[src/rtl/lr35902_oam_scan.sv]
// -----------------------------------------------------------------------------
// lr35902_oam_scan
//
// Mode-2 OAM search for the PPU. Walks the 40 OAM entries in fixed time
// (2 clk per entry, 80 clk per scan): phase 0 issues a word read of the Y/X
// pair, and phase 1 compares the registered Y against the latched line. Up to
// MAX_OBJ hits are stored in OAM order in a small buffer. The object fetcher
// reads that buffer by index.
//
// Optional feature macro: LR35902_OAM_SCAN_XHIT_EN. It adds an X-position
// matcher across the buffered entries.
//
// Ports:
//   clk, reset          clock, asynchronous active-high reset
//   start               one-cycle pulse that starts a scan (ignored while busy)
//   ly                  line to scan for, sampled at start
//   obj_size            0 = 8-line objects, 1 = 16-line objects (live)
//   oam_adr, oam_read   OAM byte address (bit 0 always 0) and read strobe
//   oam_dout16          OAM word, {X, Y}, valid the cycle after oam_read
//   busy, done          scan in progress / one-cycle completion pulse
//   count               number of buffered objects, 0..MAX_OBJ
//   sel_idx             buffer read index
//   sel_x, sel_num      X and OAM entry number of buffer[sel_idx]
//   xpos (opt)          screen X being rendered
//   xhit, xhit_idx (opt) a buffered entry has X == xpos / lowest such index
// -----------------------------------------------------------------------------
module lr35902_oam_scan #(
  parameter int MAX_OBJ     = 10,
  parameter int NUM_ENTRIES = 40
) (
  input  logic        clk,
  input  logic        reset,
  input  logic        start,
  input  logic [7:0]  ly,
  input  logic        obj_size,
  output logic [7:0]  oam_adr,
  output logic        oam_read,
  input  logic [15:0] oam_dout16,
  output logic        busy,
  output logic        done,
  output logic [3:0]  count,
  input  logic [3:0]  sel_idx,
  output logic [7:0]  sel_x,
  output logic [5:0]  sel_num
`ifdef LR35902_OAM_SCAN_XHIT_EN
  ,
  input  logic [7:0]  xpos,
  output logic        xhit,
  output logic [3:0]  xhit_idx
`endif
);

  localparam logic [3:0] MAX_CNT = 4'(MAX_OBJ);
  localparam logic [5:0] LAST_N  = 6'(NUM_ENTRIES - 1);

  typedef enum logic {IDLE, SCAN} state_t;

  state_t      state, state_next;
  logic        phase;
  logic [5:0]  n;
  logic [7:0]  ly_q;
  logic        last;
  logic        wr_en;
  logic [7:0]  obj_x   [MAX_OBJ];
  logic [5:0]  obj_num [MAX_OBJ];

  // The object occupies the line when (ly + 16 - Y) mod 512 is below its
  // height. The 9-bit wrap keeps Y values near 255 from aliasing onto line 0.
  function automatic logic line_hit(input logic [7:0] line, input logic [7:0] y,
                                    input logic size16);
    logic [8:0] d;
    d = {1'b0, line} + 9'd16 - {1'b0, y};
    return size16 ? (d < 9'd16) : (d < 9'd8);
  endfunction

  assign busy     = (state == SCAN);
  assign oam_read = (state == SCAN) && !phase;
  assign oam_adr  = {n, 2'b00};
  assign last     = (state == SCAN) && phase && (n == LAST_N);
  assign wr_en    = (state == SCAN) && phase && (count < MAX_CNT) &&
                    line_hit(ly_q, oam_dout16[7:0], obj_size);

  always_comb begin
    state_next = state;
    case (state)
      IDLE:    if (start) state_next = SCAN;
      SCAN:    if (last)  state_next = IDLE;
      default: state_next = IDLE;
    endcase
  end

  always_ff @(posedge clk or posedge reset) begin
    if (reset) begin
      state <= IDLE;
      phase <= 1'b0;
      n     <= '0;
      count <= '0;
      done  <= 1'b0;
    end else begin
      state <= state_next;
      done  <= last;
      if (state == IDLE && start) begin
        phase <= 1'b0;
        n     <= '0;
        count <= '0;
      end else if (state == SCAN) begin
        phase <= ~phase;
        if (phase) n <= last ? 6'd0 : n + 6'd1;
        if (wr_en) count <= count + 4'd1;
      end
    end
  end

  // Compare stage: capture the line and store hits (data path, no reset)
  always_ff @(posedge clk) begin
    if (state == IDLE && start) ly_q <= ly;
    if (wr_en) begin
      obj_x[count]   <= oam_dout16[15:8];
      obj_num[count] <= n;
    end
  end

  always_comb begin
    sel_x   = '0;
    sel_num = '0;
    if (sel_idx < MAX_CNT) begin
      sel_x   = obj_x[sel_idx];
      sel_num = obj_num[sel_idx];
    end
  end

`ifdef LR35902_OAM_SCAN_XHIT_EN
  logic       xhit_c, xhit_q;
  logic [3:0] xidx_c, xidx_q;

  // Scan from the top down so the lowest matching index wins.
  always_comb begin
    xhit_c = 1'b0;
    xidx_c = '0;
    for (int i = MAX_OBJ - 1; i >= 0; i--) begin
      if (4'(i) < count && obj_x[i] == xpos) begin
        xhit_c = 1'b1;
        xidx_c = 4'(i);
      end
    end
  end

  // Match stage: registered result, suppressed while the buffer is filling
  always_ff @(posedge clk or posedge reset) begin
    if (reset) begin
      xhit_q <= 1'b0;
      xidx_q <= '0;
    end else begin
      xhit_q <= xhit_c;
      xidx_q <= xidx_c;
    end
  end

  assign xhit     = xhit_q && !busy;
  assign xhit_idx = busy ? 4'd0 : xidx_q;
`endif

endmodule

[config.mk]
export PLATFORM = asap7
export DESIGN_NAME = lr35902_oam_scan
export DESIGN_NICKNAME = d
export VERILOG_FILES = /design/src/rtl/lr35902_oam_scan.sv
export SDC_FILE = /design/constraint.sdc
export NUM_CORES = 1
export LEC_CHECK = 0
export ABC_AREA = 1
export BUFFER_PORTS_ARGS = -buffer_cell BUFx2_ASAP7_75t_R
export CAP_MARGIN = 0
export CORE_ASPECT_RATIO = 1.25
export CORE_MARGIN = 1.2
export CORE_UTILIZATION = 55
export CORNER = TC
export DETAILED_ROUTE_END_ITERATION = 7
export GPL_TIMING_DRIVEN = 0
export PLACE_DENSITY = 0.85
export SLEW_MARGIN = 10
export SYNTH_ARGS = -nofsm -noshare
export SYNTH_HDL_FRONTEND = slang
export SYNTH_SLANG_ARGS = --single-unit
[constraint.sdc]
# times in ps, capacitances in fF
create_clock -name clk -period 539 [get_ports clk]
set_input_delay 53.9 -clock clk [delete_from_list [all_inputs] [get_ports clk]]
set_output_delay 53.9 -clock clk [all_outputs]
set_load 0.5 [all_outputs]
Word-level counts from Yosys, hierarchy flattened. Memories as Yosys holds them, arrays and structs flattened. Cells that the tools add are included.

Eq/ne operators: 1. $lt $le $gt $ge: 4. Mux-type cells: 17. Multipliers: 0. Shifts and indexed selects: 0. $add $sub $neg: 4. Reduce and logical (&&, ||, !) cells: 12. Bitwise operators: 2. Div/mod/pow operators: 0.

Operators by type and width (count): 2-to-1 mux 6 bit (5); 2-to-1 mux 4 bit (3); adder 8 x 5 -> 9 bit (second input constant) (1); < comparator 9 x 4 -> 1 bit (second input constant) (1); < comparator 9 x 5 -> 1 bit (second input constant) (1); subtractor 9 x 8 -> 9 bit (1); < comparator 4 bit (second input constant) (2); 2-to-1 mux 8 bit (1); 2-to-1 mux 1 bit (7); adder 6 x 1 -> 6 bit (second input constant) (1); equality test 6 bit (second input constant) (1); logical AND 1 bit (6); nonzero test 2 bit (3); adder 4 x 1 -> 4 bit (second input constant) (1); AND reduction 2 bit (2); inverter 1 bit (2); case mux 1 bit (2 select lines) (1); logical NOT 1 bit (1).

RAM bits: 140. Logic and storage cells: 48. Register bits: 21. Memory bits (read-only): 0. Latch bits: 0. Output and inout bits: 29. Memories: 2. Input bits: 32.

Memories: obj_x (depth 10, bits a word 8, read ports 1, clocked after memory_dff 0, wr ports 1, line 64) `logic [7:0] obj_x [MAX_OBJ];`; obj_num (depth 10, bits a word 6, read ports 1, clocked after memory_dff 0, wr ports 1, line 65) `logic [5:0] obj_num [MAX_OBJ];`.

Longest topological paths before layout.
Depth after elaboration: 8. Depth in mapped cells: 15.

Worst setup path after synthesis. Ideal clock, no wire load.

Path type: register -> register. Start point: register ly_q[4]. End point: memory obj_num[9][0]. Setup time: 20.7 ps. Cell stages (with the launch flop): 13. Slack: 11.1 ps. Arrival: 507.2 ps. Path buffers: 1. Data required time: 518.3 ps. Cell sequence: DFFHQNx1 -> NAND2x1 -> INVx1 -> FAx1 -> NAND3x1 -> AND2x2 -> OAI21x1 -> XOR2x2 -> NOR3x1 -> NAND3x1 -> BUFx2 -> OAI21x1 -> NAND2x2.

Longest elaborated chain between the ends: 7.

Ends and longest elaborated chain: start, declared (line 61) `logic [7:0] ly_q;`; start signal, assigned (line 116) `if (state == IDLE && start) ly_q <= ly;`; adder 8 x 5 -> 9 bit * (line 72) `d = {1'b0, line} + 9'd16 - {1'b0, y};`; subtractor 9 x 8 -> 9 bit * (line 72); < comparator 9 x 4 -> 1 bit / < comparator 9 x 5 -> 1 bit (equally long branches) (line 73) `return size16 ? (d < 9'd16) : (d < 9'd8);`; 2-to-1 mux 1 bit * (line 73); logical AND 1 bit * (line 80) `assign wr_en = (state == SCAN) && phase && (count < MAX_CNT) &&`; 2-to-1 mux 1 bit * (line 117) `if (wr_en) begin`; 2-to-1 mux 1 bit (not written as such) * (line 119) `obj_num[count] <= n;`; end, declared (line 65).

Every way passes the cells marked *; elsewhere a longest branch is shown, timed or not.

Worst setup path in the final report.
Start point: register ly_q[4]. End point: memory obj_num[8][1].

The elaborated chain is that of the path after synthesis.

==> results.sh <==
export IMPL_ys_warn_count=1
export IMPL_worstSetupStartpointType="register"
export IMPL_clk_path_buf_depth=2
export IMPL_total_power_mw=1.58
export IMPL_place_inst=1384
export IMPL_status="completed"
export IMPL_rsz0062_at_grt="false"
export IMPL_hold_class="in -> reg"
export IMPL_drt_first_pass_iters=6
export IMPL_ant_nets=0
export IMPL_synth_area_sq_um=166
export IMPL_drtIter0Drc=217
export IMPL_netlist_area_leader_share=0.260
export IMPL_min_period_ps=492
export IMPL_cts_max_level=4
export IMPL_skew_ps=6.77
export IMPL_grt_pass1_vias=9893
export IMPL_hold_viol=0
export IMPL_synth_avg_cell_area_sq_um=0.141
export IMPL_drc=0
export IMPL_worstSetupPathType="reg -> reg"
export IMPL_nets=1307
export IMPL_clk_pin_slew_ps=17
export IMPL_cts_tree="done"
export IMPL_coreArea_sq_um=297
export IMPL_place_congestion=0.589
export IMPL_hpwl_mm=2.54
export IMPL_via_per_inst=7.15
export IMPL_p_leak_nw=157
export IMPL_grt_pass1_wl_mm=5.24
export IMPL_placed_area_sq_um=174
export IMPL_stdcell_area_sq_um=181
export IMPL_max_freq_mhz=2030
export IMPL_synth_area_leaders="DFFHQNx1 26%, NAND3x2 14%, OAI21x1 9.5%"
export IMPL_stdcell_count=1428
export IMPL_ys_flop_type="DFFHQNx1"
export IMPL_yosysTopAreaCell="DFFHQNx1"
export IMPL_final_util=0.611
export IMPL_finalSetupViolations=0
export IMPL_ir_drop_uv=3880
export IMPL_area_delta_synth_final_pct=9.24
export IMPL_finalCritPeriodShare=0.913
export IMPL_die_height_microns=21.8
export IMPL_synth_cell_types=40
export IMPL_routed_wirelength_mm=3.31
export IMPL_rrSetupSlack_ps=47
export IMPL_drive_above_1_share=0.348
export IMPL_grt_max_degree=17
export IMPL_maxSlewHeadroom=0.654
export IMPL_fillers=1363
export IMPL_port_buffers=49
export IMPL_drv_slew=0
export IMPL_dieWidth_microns=17.9
export IMPL_num_rows=71
export IMPL_powerDensity_nw_per_um2=8700
export IMPL_cts_made_buffers=17
export IMPL_boundaryPins=61
export IMPL_async_flop_share=0.0807
export IMPL_root_buffer="BUFx4"
export IMPL_synthTopCellsByCount="169 x INVx1, 148 x DFFHQNx1, 135 x OAI21x1"
export IMPL_cp_data_arrival_time_ps=565
export IMPL_crit_required_ps=612
export IMPL_gr_total_overflow=0
export IMPL_cts_resized=0
export IMPL_synthCells=1180
export IMPL_clock_latency_ps=88
export IMPL_antenna_cells=0
export IMPL_avgRoutedWirePerCell_microns=2.32
export IMPL_grt_usage=0.105
export IMPL_synth_most_common_cell="INVx1"
export IMPL_vias=10204
export IMPL_cp_max_fo=10
export IMPL_seq_area_frac_synth=0.290
export IMPL_worst_pin_slew_ps=111
export IMPL_start_util=0.559
export IMPL_cts_sinks=161
export IMPL_ys_ff_latch=161
export IMPL_finalSetupTns_ps=0
export IMPL_cap_viol_max_count=0
export IMPL_critPathCaptureType="register"
export IMPL_design_die_area_sq_um=392
-- report_power, final --
part / total (mW) / leakage (nW) / internal (mW) / switching [mW]
registers: 0.502 / 34.6 / 0.458 / 0.0435
clock network: 0.368 / 9.13 / 0.222 / 0.147
logic: 0.708 / 113 / 0.231 / 0.477
total: 1.58 / 157 / 0.912 / 0.667
-- through the flow --
step | hold WS (ps) | setup WS (ps)
final | 5.14 | 46.7
after global routing | 0.0502 | 22.8
after CTS | 2.51 | 44.7
after detailed placement | 53.3 | -64.3
after global placement | 52.8 | -60.6
after floorplan | 51.5 | 11.1
-- final cells by class --
type | instances | area, sq um | share of cell area
repair buffers | 61 | 4.48 | 0.0247
flip-flops and latches | 161 | 48.1 | 0.265
well taps | 142 | 4.14 | 0.0228
clock buffers | 24 | 5.47 | 0.0301
inverters | 170 | 7.46 | 0.0412
multi-input cells | 748 | 100 | 0.553
clock inverters | 8 | 0.685 | 0.00378
plain buffers | 99 | 10.0 | 0.0554
tie cells | 15 | 0.656 | 0.00362
-- timing repair --
action                                  in CTS  in global routing
hold endpoints to repair                    21                  1
endpoints found under the setup margin     133                  0
hold buffers                                 9                  1
setup buffers                                2                  0
-- logic make-up after synthesis --
logic type / synth area share
AND/OR/NAND/NOR: 0.372
other: 0.000527
adder cells (fa/ha/maj): 0.00246
AO/OA/AOI/OAI: 0.216
flip-flops: 0.290
buffers and inverters: 0.105
XOR/XNOR: 0.0137
-- cells in the final DEF (no fill, tap or decap), drive strengths merged --
cell type	Yosys	final
OA21	30	30
OR4	13	13
AND2	11	11
AO22	1	1
NOR3	15	15
BUF	99	184
TIELO	1	2
DFFHQN	148	148
AOI22	1	1
NOR2	42	42
OAI21	135	135
FA	2	2
AO32	2	2
DFFASRHQN	13	13
AOI21	40	40
AND5	1	1
NAND3	134	134
NAND2	155	155
OA211	27	27
XOR2	10	10
AO21	98	98
INV	170	178
XNOR2	4	4
TIEHI	1	13
OR2	3	3
AND3	20	20
AOI211	1	1
OR3	3	3
-- sequential cells by signal, summed over array words and instances, names as in the netlist --
name / count
obj_x: 80
phase: 1
busy: 1
done: 1
ly_q: 8
obj_num: 60
n: 6
count: 4
-- per-layer routing --
metal  GRT usage  up-vias  routed length [microns]
M1             -     3935                        -
M2         0.220     5705                     1110
M3         0.240      500                     1850
M4        0.0243       64                      297
M5        0.0197        0                       61
M6             0        0                        0
M7             0        -                        0
-- worst max-delay path, cell delays in order (launching register included) --
cell and delay, ps:
DFFHQNx1 72, NAND2x1 23, INVx1 18, FAx1 42
BUFx3 27, NAND3x1 21, AND2x2 28, OAI21x1 11
XOR2x2 38, NOR3x1 37, NAND3x1 54, BUFx2 56
OAI21x1 23, NAND2x2 17
-- worst paths after layout --
kind	start	endpoint	cells past startpoint
max	ly_q[4]	obj_num[8][1]	13
min	ly[0]	ly_q[0]	3
max reg2reg	ly_q[4]	obj_num[8][1]	13
min reg2reg	obj_num[7][4]	obj_num[7][4]	1
max in group asynchronous	reset	n[1]	3
min in group asynchronous	reset	phase	3
Power figures use the tool's default switching activity.
